File: config.mk
export PLATFORM = ihp-sg13g2
export DESIGN_NAME = control_unit_pipeline
export DESIGN_NICKNAME = d
export VERILOG_FILES = /design/src/rtl/control_unit_pipeline.sv
export SDC_FILE = /design/constraint.sdc
export NUM_CORES = 1
export LEC_CHECK = 0
export BUFFER_PORTS_ARGS = -buffer_cell sg13g2_buf_2
export CORE_MARGIN = 35
export CORE_UTILIZATION = 44
export DETAILED_ROUTE_END_ITERATION = 10
export PLACE_DENSITY = 0.74
export SLEW_MARGIN = 0
export SYNTH_ARGS = -nofsm -noshare
export SYNTH_HDL_FRONTEND = slang
export SYNTH_SLANG_ARGS = --single-unit
File: constraint.sdc
create_clock -name clk -period 1.18 [get_ports clk]
set_input_delay 0.118 -clock clk [delete_from_list [all_inputs] [get_ports clk]]
set_output_delay 0.118 -clock clk [all_outputs]
set_load 0.01 [all_outputs]
File: src/rtl/control_unit_pipeline.sv
// Control-word pipeline (D->E->M->W) with ARM condition evaluation in E against the NZCV register.
// Define CU_PERF_CNT_EN to add the saturating cond_fail_cnt output and its CNT_W parameter.
module control_unit_pipeline #(
  parameter logic FLUSH_VAL = 1'b0
`ifdef CU_PERF_CNT_EN
  ,
  parameter int   CNT_W     = 16
`endif
) (
  input  logic             clk,
  input  logic             rst,
  input  logic             PCSD,
  input  logic             BranchD,
  input  logic             RegWD,
  input  logic             MemWD,
  input  logic             MemtoRegD,
  input  logic             ALUSrcD,
  input  logic [2:0]       ALUControlD,
  input  logic [1:0]       FlagWD,
  input  logic [3:0]       CondD,
  input  logic [3:0]       ALUFlagsE,
  input  logic             FlushE,
  output logic [2:0]       ALUControlE,
  output logic             ALUSrcE,
  output logic             BranchTakenE,
  output logic             MemtoRegE,
  output logic             RegWriteM,
  output logic             MemWriteM,
  output logic             MemtoRegW,
  output logic             RegWriteW,
  output logic             PCSrcW,
`ifdef CU_PERF_CNT_EN
  output logic [CNT_W-1:0] cond_fail_cnt,
`endif
  output logic [3:0]       FlagsQ
);

  logic       pcs_e, branch_e, regw_e, memw_e, memtoreg_e, alusrc_e;
  logic [1:0] flagw_e;
  logic [2:0] alu_control_e;
  logic [3:0] cond_e;
  logic       cond_ex_e;
  logic       regw_gated_e, memw_gated_e, pcs_gated_e;
  logic       regw_m, memw_m, memtoreg_m, pcs_m;
  logic       regw_w, memtoreg_w, pcs_w;
  logic [3:0] flags;
  logic       n_flag, z_flag, c_flag, v_flag;

  // A flush clears only the bits that can cause side effects; datapath selects pass through.
  always_ff @(posedge clk) begin
    if (rst) begin
      pcs_e         <= 1'b0;
      branch_e      <= 1'b0;
      regw_e        <= 1'b0;
      memw_e        <= 1'b0;
      memtoreg_e    <= 1'b0;
      alusrc_e      <= 1'b0;
      flagw_e       <= 2'b00;
      alu_control_e <= 3'b000;
      cond_e        <= 4'b0000;
    end else begin
      alu_control_e <= ALUControlD;
      alusrc_e      <= ALUSrcD;
      cond_e        <= CondD;
      pcs_e         <= FlushE ? FLUSH_VAL : PCSD;
      branch_e      <= FlushE ? FLUSH_VAL : BranchD;
      regw_e        <= FlushE ? FLUSH_VAL : RegWD;
      memw_e        <= FlushE ? FLUSH_VAL : MemWD;
      memtoreg_e    <= FlushE ? FLUSH_VAL : MemtoRegD;
      flagw_e       <= FlushE ? {2{FLUSH_VAL}} : FlagWD;
    end
  end

  assign {n_flag, z_flag, c_flag, v_flag} = flags;

  always_comb begin
    cond_ex_e = 1'b0;
    case (cond_e)
      4'b0000: cond_ex_e = z_flag;
      4'b0001: cond_ex_e = !z_flag;
      4'b0010: cond_ex_e = c_flag;
      4'b0011: cond_ex_e = !c_flag;
      4'b0100: cond_ex_e = n_flag;
      4'b0101: cond_ex_e = !n_flag;
      4'b0110: cond_ex_e = v_flag;
      4'b0111: cond_ex_e = !v_flag;
      4'b1000: cond_ex_e = c_flag && !z_flag;
      4'b1001: cond_ex_e = !c_flag || z_flag;
      4'b1010: cond_ex_e = (n_flag == v_flag);
      4'b1011: cond_ex_e = (n_flag != v_flag);
      4'b1100: cond_ex_e = !z_flag && (n_flag == v_flag);
      4'b1101: cond_ex_e = z_flag || (n_flag != v_flag);
      4'b1110: cond_ex_e = 1'b1;
      default: cond_ex_e = 1'b0;
    endcase
  end

  assign regw_gated_e = regw_e & cond_ex_e;
  assign memw_gated_e = memw_e & cond_ex_e;
  assign pcs_gated_e  = pcs_e & cond_ex_e;

  // Flags are written at the end of E so the very next instruction already sees them.
  always_ff @(posedge clk) begin
    if (rst) begin
      flags <= 4'b0000;
    end else begin
      if (flagw_e[1] && cond_ex_e) flags[3:2] <= ALUFlagsE[3:2];
      if (flagw_e[0] && cond_ex_e) flags[1:0] <= ALUFlagsE[1:0];
    end
  end

  always_ff @(posedge clk) begin
    if (rst) begin
      regw_m     <= 1'b0;
      memw_m     <= 1'b0;
      memtoreg_m <= 1'b0;
      pcs_m      <= 1'b0;
      regw_w     <= 1'b0;
      memtoreg_w <= 1'b0;
      pcs_w      <= 1'b0;
    end else begin
      regw_m     <= regw_gated_e;
      memw_m     <= memw_gated_e;
      memtoreg_m <= memtoreg_e;
      pcs_m      <= pcs_gated_e;
      regw_w     <= regw_m;
      memtoreg_w <= memtoreg_m;
      pcs_w      <= pcs_m;
    end
  end

`ifdef CU_PERF_CNT_EN
  logic valid_e;

  // Bubbles from flush or reset are tracked so they are not counted as failed conditions.
  always_ff @(posedge clk) begin
    if (rst) begin
      valid_e       <= 1'b0;
      cond_fail_cnt <= '0;
    end else begin
      valid_e <= !FlushE;
      if (valid_e && !cond_ex_e && (cond_fail_cnt != '1))
        cond_fail_cnt <= cond_fail_cnt + {{(CNT_W-1){1'b0}}, 1'b1};
    end
  end
`endif

  assign ALUControlE  = alu_control_e;
  assign ALUSrcE      = alusrc_e;
  assign BranchTakenE = branch_e & cond_ex_e;
  assign MemtoRegE    = memtoreg_e;
  assign RegWriteM    = regw_m;
  assign MemWriteM    = memw_m;
  assign MemtoRegW    = memtoreg_w;
  assign RegWriteW    = regw_w;
  assign PCSrcW       = pcs_w;
  assign FlagsQ       = flags;

endmodule
# ---- After elaboration in Yosys (flattened, before gate mapping)
# Cells that the tools add are included.
dict set report word_totals {
  latchBits 0
  elab_cells 51
  ramBits 0
  register_bits 26
  romBits 0
  inputBits 22
  n_memories 0
}
dict set report classes {
  div 0
  bitwise_logic 4
  magnitude_cmp 0
  shift 0
  eq_ne 16
  reduce_logical 12
  n_mul 0
  mux 1
  addsub 0
}
# cell n
set ops {}
lappend ops {{4-bit == test, second input constant} 7}
lappend ops {{4-bit by 3-bit == test with 1-bit output, second input constant} 4}
lappend ops {{1-bit one-hot mux with 15 select lines} 1}
lappend ops {{4-bit by 2-bit == test with 1-bit output, second input constant} 2}
lappend ops {{1-bit AND} 4}
lappend ops {{4-bit by 1-bit == test with 1-bit output, second input constant} 1}
lappend ops {{1-bit logical AND} 4}
lappend ops {{1-bit zero test} 4}
lappend ops {{4-bit zero test} 1}
lappend ops {{1-bit logical OR} 2}
lappend ops {{2-bit OR reduction} 1}
lappend ops {{1-bit == test} 1}
lappend ops {{1-bit != test} 1}

# ---- Logic depth before layout (Yosys ltp)
# Gate-level depths: netlist of run 1.
dict set report logic_depth {
  depth_word 4
  ltp_mapped 6
  mapped_depth_nobuf 6
}

# ---- Worst setup path before layout of run 1
# Ideal clock, no wire load.
dict set report synth_path {
  path_kind {flip-flop to flip-flop}
  start {register flags[0] (netlist: FlagsQ[0])}
  end {register flags[0] (netlist: FlagsQ[0])}
  synth_period_minus_slack_ns 1.143
  t_arrival_ns 1.025
  slack_ns 0.037
  stages_incl_launch_ff 7
  cell_sequence {dfrbpq_1 xor2_1 nor3_1 mux2_1 o21ai_1 a21oi_2 mux2_1}
}
dict set report synth_between {
  elab_chain_len 4
  word_cells_on_any_way 7
  classes_between {2 x eq/ne; 1 x mux; 4 x reduce/logical}
}
# item line
set synth_lines {}
lappend synth_lines {{start: declaration} 46} ;# logic [3:0] flags;
lappend synth_lines {{start signal: assignment} 108} ;# if (flagw_e[0] && cond_ex_e) flags[1:0] <= ALUFlagsE[1:0];
lappend synth_lines {{1-bit != test / 1-bit == test (equally long branches)} n/a}
lappend synth_lines {{1-bit logical OR / 1-bit logical AND (equally long branches)} {92, 91}}
lappend synth_lines {{1-bit one-hot mux with 15 select lines (*)} 78} ;# case (cond_e)
lappend synth_lines {{1-bit logical AND (*)} 108}
# Every way passes the cells marked *; elsewhere a longest branch is shown, timed or not.
# A chain may end at the register's enable or synchronous reset.

# ---- Worst setup path after layout of run 1
dict set report layout_path {
  start {register flags[3] (netlist: FlagsQ[3])}
  end {output BranchTakenE}
}
dict set report layout_between {
  elab_chain_len 4
  word_cells_on_any_way 7
  classes_between {2 x eq/ne; 1 x mux; 1 x bitwise; 3 x reduce/logical}
}
# item line
set layout_lines {}
lappend layout_lines {{start signal: assignment} 107} ;# if (flagw_e[1] && cond_ex_e) flags[3:2] <= ALUFlagsE[3:2];
lappend layout_lines {{1-bit != test / 1-bit == test (equally long branches)} n/a}
lappend layout_lines {{1-bit logical OR / 1-bit logical AND (equally long branches)} {92, 91}}
lappend layout_lines {{1-bit one-hot mux with 15 select lines (*)} 78}
lappend layout_lines {{1-bit AND (*)} 150} ;# assign BranchTakenE = branch_e & cond_ex_e;
lappend layout_lines {{end: declaration} 25} ;# output logic BranchTakenE,
# Marked as above.

==> flow_metrics.py, run 1 <==
metrics = {
    "die": {
        "nWellTaps": 0,
        "die_w_um": 136,
        "core_area_um2": 4010,
        "dieArea_um2": 18600,
        "start_util_pct": 48.4,
        "die_h_um": 136,
        "io_pins": 37,
        "num_rows": 16,
    },
    "critical_path": {
        "criticalPathCategory": "reg2out",
        "timing.rr.start": "FlagsQ[3]",
        "end_kind": "output port",
        "crit_fanout": 2,
        "r2r_setup_slack_ns": -0.02,
        "cp.required_ns": 1.06,
        "timing.rr.end": "FlagsQ[1]",
        "arrival_ns": 1.17,
        "start_kind": "register",
        "reg2reg_depth": 7,
    },
    "worst_hold_path": {
        "min-delay-start": "CondD[2]",
        "min_path_type": "in2reg",
        "hold_end": "cond_e[2]",
        "whs_path_depth": 2,
    },
    "sta": {
        "hold_viol": 0,
        "slew_headroom_pct": 91.7,
        "setup_viol": 5,
        "rsz0062_at_grt": "true",
        "whs_ns": 0.0669,
        "max_clock_freq_mhz": 779,
        "drv_fanout": 0,
        "fin_skew_ns": 0.0121,
        "period_minus_slack_ns": 1.28,
        "setup_tns_ns": -0.130,
        "worst_slack_ns": -0.103,
        "period_share_pct": 109,
        "slew_viol_final": 0,
        "worst_slew_pin_slew_ns": 0.209,
    },
    "clock_network": {
        "cts.sinks": 26,
        "clock-root-buffer": "buf_2",
        "insertion_delay_ns": 0.19,
        "cts.clk_slew.worst_paths_ns": 0.08,
        "cts_tree": "done",
        "cts_inserted_buffers": 5,
        "htreeDepth": 2,
        "ctsHoldBuffers": 0,
        "clockBufferDepth": 2,
    },
    "routing": {
        "drtAntennaViolNets": 0,
        "metal3_length_mm": 1.40,
        "metal4_length_um": 16,
        "wl_metal2_mm": 2.43,
        "first_pass_iters": 4,
        "drt-initial-drc-count": 20,
        "post_drt_wl_per_cell_um": 22.5,
        "routed_wl_mm": 3.85,
        "viasPerCell": 4.24,
        "drcViolationCount": 0,
        "vias": 725,
    },
    "cells_and_area": {
        "fillers": 215,
        "area_growth_syn_to_layout_pct": 35.1,
        "antennaDiodeCount": 0,
        "fin_nets": 193,
        "finalInstanceArea_um2": 2620,
        "register_area_um2": 1280,
        "drive_above_1_share_pct": 32.2,
        "multi_input_area_um2": 630,
    },
    "power_and_ir_drop": {
        "p_per_area_nw_per_um2": 606,
        "ir_worst_vdd_v": 0.00309,
        "p_leak_uw": 0.0960,
    },
    "logic_synthesis": {
        "synth-seq-cells": 26,
        "synth_comb_area_leader": "simple AND/OR/NAND/NOR gates",
        "synth_area_leaders": "dfrbpq_1 66%, nor2b_1 10%, mux2_1 4.7%",
        "ys_seq_area_share_pct": 65.7,
        "yosys_warnings": 1,
        "synth_flop_cell": "dfrbpq_1",
        "synth.cell_area_um2": 1940,
        "synth_area_per_cell_um2": 21.1,
        "yosys-mux-area-fraction_pct": 6.64,
        "synthDistinctLibCells": 18,
        "synthSimpleGateAreaFrac_pct": 19.0,
        "synth_top_cells_by_count": "26 x dfrbpq_1, 22 x nor2b_1, 7 x and2_1, 7 x inv_1",
        "yosys.area_share.xor_xnor_pct": 2.25,
        "synth_cells": 92,
        "synth_top_area_share_pct": 65.7,
        "synth.most_common_cell": "dfrbpq_1",
        "synth-compound-area-share_pct": 3.37,
        "yosysTopAreaCell": "dfrbpq_1",
    },
    "placement": {
        "postPlaceCellArea_um2": 2500,
        "place_congestion": 0.509,
        "portBuffers": 36,
        "post-dp-hpwl_mm": 3.30,
    },
    "grt": {
        "grt_pass1_vias": 777,
        "grt_remaining_overflow": 0,
        "grt_max_degree": 8,
        "grt_util_all_layers_pct": 2.86,
        "grt_pass1_wl_mm": 5.54,
        "antenna_found_initial": 0,
    },
    "outcome": {
        "violations": "negative setup slack",
        "outcome": "finished, violations left",
    },
    "flow_run": {
        "cap_viol_max_count": 0,
    },
}
[per-stage QoR]
| step | instances | power [µW] | utilization [%] | setup WS [ns] |
|---|---|---|---|---|
| 6_report | 171 | 1590 | 65.4 | -0.103 |
| 5_1_grt | 171 | 1630 | 65.4 | -0.219 |
| 4_1_cts | 171 | 1600 | 64.9 | -0.132 |
| 3_5_place_dp | 160 | 1350 | 62.4 | -0.0458 |
| 3_3_place_gp | 160 | 1340 | 62.4 | 0.00251 |
| 2_1_floorplan | 117 | 1300 | - | 0.0365 |
[critical path, stage by stage (launching register included)]
cell      delay [ns]
dfrbpq_2        0.21
xor2_1          0.12
nor3_2          0.09
mux2_1          0.18
o21ai_1         0.12
and2_2          0.14
nor2b_1         0.03
buf_2           0.08
[sequential cells by signal, indices dropped and copies added (netlist names)]
name,count
PCSrcW,1
FlagsQ,4
pcs_m,1
branch_e,1
regw_e,1
ALUSrcE,1
ALUControlE,3
RegWriteW,1
cond_e,4
flagw_e,2
RegWriteM,1
MemtoRegW,1
MemtoRegE,1
pcs_e,1
memtoreg_m,1
MemWriteM,1
memw_e,1
[layer usage]
metal   track usage (%)  up-vias  share of wire (%)
Metal1                -      444                  -
Metal2             8.11      279                 63
Metal3             3.82        2                 36
Metal4                0        0               0.42
Metal5                0        -                  0
[logic make-up after synthesis]
family,after synthesis
and+or+nand+nor,41
AOI/OAI and AO/OA,6
muxes,6
xor gates and xnor gates,3
other,1
buffers and inverters,9
DFF,26
[placed cells by master, fill, tap and decap left out, types with 2 or more instances in the layout]
| cell type | instances |
|---|---|
| and2_1 | 7 |
| inv_1 | 9 |
| nand2b_1 | 2 |
| nor2b_1 | 21 |
| dfrbpq_1 | 21 |
| o21ai_1 | 2 |
| tiehi | 26 |
| a21oi_2 | 3 |
| dfrbpq_2 | 5 |
| buf_1 | 11 |
| buf_2 | 43 |
| nor3_1 | 3 |
| nor3_2 | 2 |
| xor2_1 | 3 |
| nor2_1 | 2 |
| mux2_1 | 5 |
[layout make-up]
class                   instances  share of cell area, %
clock buffers                   5                   1.73
clock inverters                 2                  0.416
inverters                       7                   1.45
multi-input cells              56                   24.0
flip-flops and latches         26                   49.0
tie cells                      26                   7.20
repair buffers                 49                   16.2
[what timing repair did]
action / in CTS / in global routing
setup endpoints to repair: 5 / 8
setup buffers: 5 / 1
pin swaps: 4 / 3
resized for setup: 4 / 7
[power by group]
group          switching [µW]  total (µW)  internal (µW)
clock network             166         257           90.4
logic                    50.1         110           59.5
registers                8.28        1220           1210
[how the worst max path moves through the flow]
stage          startpoint  slack [ns]           end
2_1_floorplan   FlagsQ[0]        0.04     FlagsQ[0]
3_3_place_gp    FlagsQ[3]       0.003     FlagsQ[0]
3_5_place_dp    FlagsQ[3]       -0.05     FlagsQ[1]
4_1_cts         FlagsQ[3]       -0.13  BranchTakenE
5_1_grt         FlagsQ[3]       -0.22  BranchTakenE
6_report        FlagsQ[3]       -0.10  BranchTakenE
Power figures use the tool's default switching activity.
==> inputs of run 2 (changes only) <==
- CORE_UTILIZATION: 44 -> 45
- PLACE_DENSITY: 0.74 -> 0.81
==> run 2 against run 1 <==
Clock power hardly changed. The flow still finishes with violations (negative setup slack). Final cell count increased by 0.58%. Clock skew decreased by 0.0040 ns. Count of clock-buffer cells in the layout unchanged. Total power is essentially flat.
==> flow_metrics.py, run 2 (synthesis results as in run 1) <==
metrics = {
    "outcome": {
        "outcome": "finished, violations left",
        "violations": "negative setup slack",
    },
    "cells_and_area": {
        "final_cell_mix": "41 x buf_2, 26 x tiehi, 25 x dfrbpq_1",
        "final_cells": 172,
        "area_growth_syn_to_layout_pct": 34.7,
        "mostFrequentLayoutCell": "buf_2",
        "drive_above_1_share_pct": 27.9,
        "fillers": 190,
        "fin_nets": 194,
        "antennaDiodeCount": 0,
    },
    "sta": {
        "max_clock_freq_mhz": 759,
        "fin_skew_ns": 0.00814,
        "hold_viol": 0,
        "period_minus_slack_ns": 1.32,
        "setup_tns_ns": -0.304,
        "slew_headroom_pct": 91.4,
        "setup_viol": 5,
        "rsz0062_at_grt": "true",
        "slew_viol_final": 0,
        "period_share_pct": 112,
        "worst_slack_ns": -0.137,
        "worst_slew_pin_slew_ns": 0.217,
        "drv_fanout": 0,
    },
    "critical_path": {
        "crit_fanout": 4,
        "cp.required_ns": 1.06,
        "timing.rr.start": "cond_e[1]",
        "arrival_ns": 1.20,
        "start_kind": "register",
        "end_kind": "output port",
        "r2r_setup_slack_ns": -0.05,
        "reg2reg_depth": 8,
        "criticalPathCategory": "reg2out",
        "timing.rr.end": "FlagsQ[3]",
    },
    "grt": {
        "grt_pass1_wl_mm": 5.69,
        "grt_max_degree": 9,
        "grt_pass1_vias": 730,
        "use_metal4_pct": 0,
        "grt_util_all_layers_pct": 2.99,
        "metal3_usage_pct": 3.41,
        "antenna_found_initial": 0,
        "grt_remaining_overflow": 0,
        "top_usage_layer": "Metal2",
        "grt_use_metal2_pct": 9.18,
    },
    "worst_hold_path": {
        "min_path_type": "in2reg",
        "min-delay-start": "MemWD",
        "whs_path_depth": 2,
        "hold_end": "memw_e",
    },
    "power_and_ir_drop": {
        "p_leak_uw": 0.0976,
        "ir_worst_vdd_v": 0.00238,
        "p_per_area_nw_per_um2": 607,
    },
    "clock_network": {
        "htreeDepth": 2,
        "cts_tree": "done",
        "clock-root-buffer": "buf_2",
        "clockBufferDepth": 2,
        "cts.clk_slew.worst_paths_ns": 0.07,
        "cts.sinks": 26,
        "cts_inserted_buffers": 5,
        "insertion_delay_ns": 0.19,
        "ctsHoldBuffers": 0,
    },
    "die": {
        "nWellTaps": 0,
        "num_rows": 16,
        "io_pins": 37,
        "die_w_um": 136,
        "die_h_um": 136,
        "dieArea_um2": 18400,
        "start_util_pct": 49.1,
        "core_area_um2": 3950,
    },
    "routing": {
        "drtAntennaViolNets": 0,
        "viasPerCell": 4.26,
        "routed_wl_mm": 3.96,
        "first_pass_iters": 2,
        "drcViolationCount": 0,
        "drt-initial-drc-count": 14,
        "vias": 733,
        "post_drt_wl_per_cell_um": 23.0,
    },
    "flow_run": {
        "cap_viol_max_count": 0,
    },
    "placement": {
        "post-dp-hpwl_mm": 3.40,
        "place_congestion": 0.495,
        "placed_cells_incl_taps": 162,
        "portBuffers": 36,
    },
}
==> run 2: cell types whose count changed in the layout (fill, tap and decap cells not counted) <==
cell      delta
nor2b_2      -1
buf_1        +3
nor2b_1      +1
dfrbpq_1     +4
dfrbpq_2     -4
buf_2        -2
==> run 2: worst max-delay path by stage <==
stage / from / endpoint / slack, ns / cells after the start
after floorplan: FlagsQ[0] / FlagsQ[0] / 0.04 / 6
after global placement: FlagsQ[0] / BranchTakenE / 0.01 / 7
after CTS: FlagsQ[0] / BranchTakenE / -0.15 / 7
after global routing: FlagsQ[3] / BranchTakenE / -0.28 / 8
final: cond_e[1] / BranchTakenE / -0.14 / 8
after detailed placement: FlagsQ[0] / FlagsQ[3] / -0.02 / 7
==> run 2: final cells by class <==
cell class | instances | area [µm²] | share of cell area (%)
sequential | 26 | 1280 | 48.8
multi-input combinational | 56 | 626 | 24.0
timing repair buffer | 50 | 428 | 16.4
tie | 26 | 189 | 7.22
clock buffer | 5 | 45.4 | 1.74
inverter | 7 | 38.1 | 1.46
clock inverter | 2 | 10.9 | 0.417
==> run 2: worst max-delay path, cell delays in order, from the launching register on <==
cell and delay (ns):
dfrbpq_1 0.23, buf_1 0.13, nand2b_1 0.10, a21oi_1 0.04, mux2_1 0.12, o21ai_1 0.14
and2_2 0.14, nor2b_1 0.03, buf_2 0.08
==> run 2: stage by stage <==
step                total power, µW  hold slack, ns  utilization, %  worst slack [ns]  cell area, µm²
floorplan                      1300           0.205               -            0.0365            2120
global placement               1340           0.248            63.6            0.0110            2510
detailed placement             1350           0.248            63.6           -0.0183            2510
CTS                            1590          0.0583            65.6            -0.153            2590
global route                   1630          0.0419            66.2            -0.278            2610
finish                         1590          0.0653            66.2            -0.137            2610
==> run 2: power breakdown <==
part	switching (µW)	internal, µW	total (µW)
Clock	166	90.4	257
Combinational	51.8	60.4	112
Sequential	7.96	1210	1220
==> run 2: timing repair <==
item                                    in CTS  in global routing
resized for setup                            2                  3
setup buffers                                2                  4
endpoints found under the setup margin       5                  8
gates cloned                                 0                  0
pin swaps                                    3                  4
==> run 2: per-layer routing <==
layer | wire length (µm) | share of wire [%]
Metal5 | 0 | 0
Metal2 | 2650 | 67
Metal3 | 1290 | 33
Metal4 | 10 | 0.25
==> inputs of run 3 (changes only) <==
- CORE_UTILIZATION: 45 -> 50
- PLACE_DENSITY: 0.81 -> 0.85
- clock period: 1.18 -> 1.3 ns (I/O delays scaled with it)
==> run 3 against run 2 <==
The flow still finishes with violations (negative setup slack). Total power fell by 9.0%. Cell area fell by 1.3%. Global-route usage rose by 0.18 points. Critical endpoint unchanged. Largest cell class unchanged. Clock skew fell by 0.0029 ns. First-iteration DRC count rose to 3.0 times the previous value. Highest routed layer unchanged. Via count rose by 2.3%. Largest power group unchanged. Routed wire length fell by 1.9%. Sequential share of layout area rose by 0.97 points.
==> flow_metrics.py, run 3 (synthesis results as in run 1) <==
metrics = {
    "routing": {
        "metal3_length_mm": 1.59,
        "metal4_length_um": 60,
        "vias": 750,
        "drt-initial-drc-count": 42,
        "drtAntennaViolNets": 0,
        "first_pass_iters": 3,
        "drcViolationCount": 0,
        "post_drt_wl_per_cell_um": 23.4,
        "routed_wl_mm": 3.88,
        "viasPerCell": 4.52,
        "wl_metal2_mm": 2.23,
    },
    "placement": {
        "placed_cells_incl_taps": 155,
        "portBuffers": 36,
        "post-dp-hpwl_mm": 3.22,
        "place_congestion": 0.506,
        "post-place-ws_ns": 0.0274,
    },
    "critical_path": {
        "criticalPathCategory": "reg2out",
        "max_stage_delay_ns": 0.21,
        "worst-path-buf-inv": 1,
        "arrival_ns": 1.23,
        "start_kind": "register",
        "crit_fanout": 2,
        "crit_family": "simple AND/OR/NAND/NOR gates",
        "end_kind": "output port",
        "crit_chain": "xor2_1, nor3_2, mux2_1, o21ai_1, and2_2, nor2b_2, buf_2",
        "cp.required_ns": 1.17,
        "critPathSlowestCell": "dfrbpq_2",
    },
    "sta": {
        "max_clock_freq_mhz": 737,
        "rsz0062_at_grt": "true",
        "slew_headroom_pct": 91.4,
        "whs_ns": 0.0632,
        "hold_viol": 0,
        "drv_fanout": 0,
        "slew_viol_final": 0,
        "setup_viol": 1,
        "worst_slew_pin_slew_ns": 0.216,
        "worst_slack_ns": -0.0566,
        "period_minus_slack_ns": 1.36,
        "period_share_pct": 104,
        "fin_skew_ns": 0.00528,
    },
    "power_and_ir_drop": {
        "p_per_area_nw_per_um2": 560,
        "p_leak_uw": 0.0749,
        "ir_worst_vdd_v": 0.00414,
    },
    "die": {
        "nWellTaps": 0,
        "die_h_um": 132,
        "io_pins": 37,
        "start_util_pct": 55.2,
        "core_area_um2": 3510,
        "num_rows": 15,
        "die_w_um": 132,
        "dieArea_um2": 17500,
    },
    "cells_and_area": {
        "fin_nets": 188,
        "drive_above_1_share_pct": 33.1,
        "antennaDiodeCount": 0,
        "fillers": 148,
        "area_growth_syn_to_layout_pct": 33.0,
        "mostFrequentLayoutCell": "buf_2",
        "final_cell_mix": "42 x buf_2, 26 x tiehi, 21 x nor2b_1",
        "final_cells": 166,
    },
    "worst_hold_path": {
        "min_path_type": "in2reg",
    },
    "clock_network": {
        "cts.clk_slew.worst_paths_ns": 0.07,
        "cts_tree": "done",
        "htreeDepth": 2,
        "cts_inserted_buffers": 5,
        "clock-root-buffer": "buf_2",
        "clockBufferDepth": 2,
        "cts.sinks": 26,
        "insertion_delay_ns": 0.20,
    },
    "grt": {
        "grt_pass1_wl_mm": 5.64,
        "grt_util_all_layers_pct": 3.17,
        "antenna_found_initial": 0,
        "grt_remaining_overflow": 0,
        "grt_pass1_vias": 768,
        "grt_max_degree": 9,
    },
    "flow_run": {
        "cap_viol_max_count": 0,
    },
    "outcome": {
        "violations": "negative setup slack",
        "outcome": "finished, violations left",
    },
}
## run 3: cell count changes in the layout (fill, tap and decap cells not counted)
cell,previous run,this run
buf_1,14,7
buf_2,41,42
dfrbpq_1,25,20
dfrbpq_2,1,6
nand2_1,1,0
nand2_2,0,1
nor2b_1,22,21
nor2b_2,0,1
nor3_1,3,4
nor3_2,2,1
## run 3: worst paths after layout
path                            slack, ns  startpoint  cells after the start           end
worst max-delay path                -0.06   FlagsQ[0]                      7  BranchTakenE
worst min-delay path                 0.06         rst                      2     cond_e[3]
worst max register to register       0.05   FlagsQ[0]                      7     FlagsQ[0]
worst min register to register       0.27       pcs_e                      2         pcs_m
## run 3: per-stage QoR
| step | setup TNS [ns] | util (%) | area (µm²) | power [µW] |
|---|---|---|---|---|
| floorplan | 0 | - | 2120 | 1180 |
| global placement | 0 | 70.1 | 2460 | 1220 |
| detailed placement | 0 | 70.1 | 2460 | 1220 |
| CTS | -0.0393 | 73.2 | 2570 | 1450 |
| global route | -0.125 | 73.5 | 2580 | 1490 |
| finish | -0.0566 | 73.5 | 2580 | 1440 |
## run 3: final cells by class
cell class                 instances  area (µm²)  area share (%)
inverter                           7        38.1            1.48
multi-input combinational         56         626            24.3
tie                               26         189            7.31
sequential                        26        1280            49.8
timing repair buffer              44         386            15.0
clock inverter                     2        10.9           0.422
clock buffer                       5        45.4            1.76
## run 3: where the power goes
part	internal [µW]	total, µW	switching, µW
Clock	81.9	237	155
Sequential	1100	1110	8.95
Combinational	53.1	97.2	44.1
Total	1240	1440	208
## run 3: repair_timing
| action | CTS | global route |
|---|---|---|
| pin swaps | 3 | 3 |
| setup endpoints to repair | 2 | 5 |
| setup buffers | 4 | 1 |
| resized for setup | 6 | 4 |
| hold buffers | 0 | 0 |
| gates cloned | 0 | 0 |
## run 3: metal layers
metal	part of all wire [%]	global-route usage, %
Metal2	58	8.02
Metal3	41	4.97
Metal4	1.5	0
Metal5	0	0
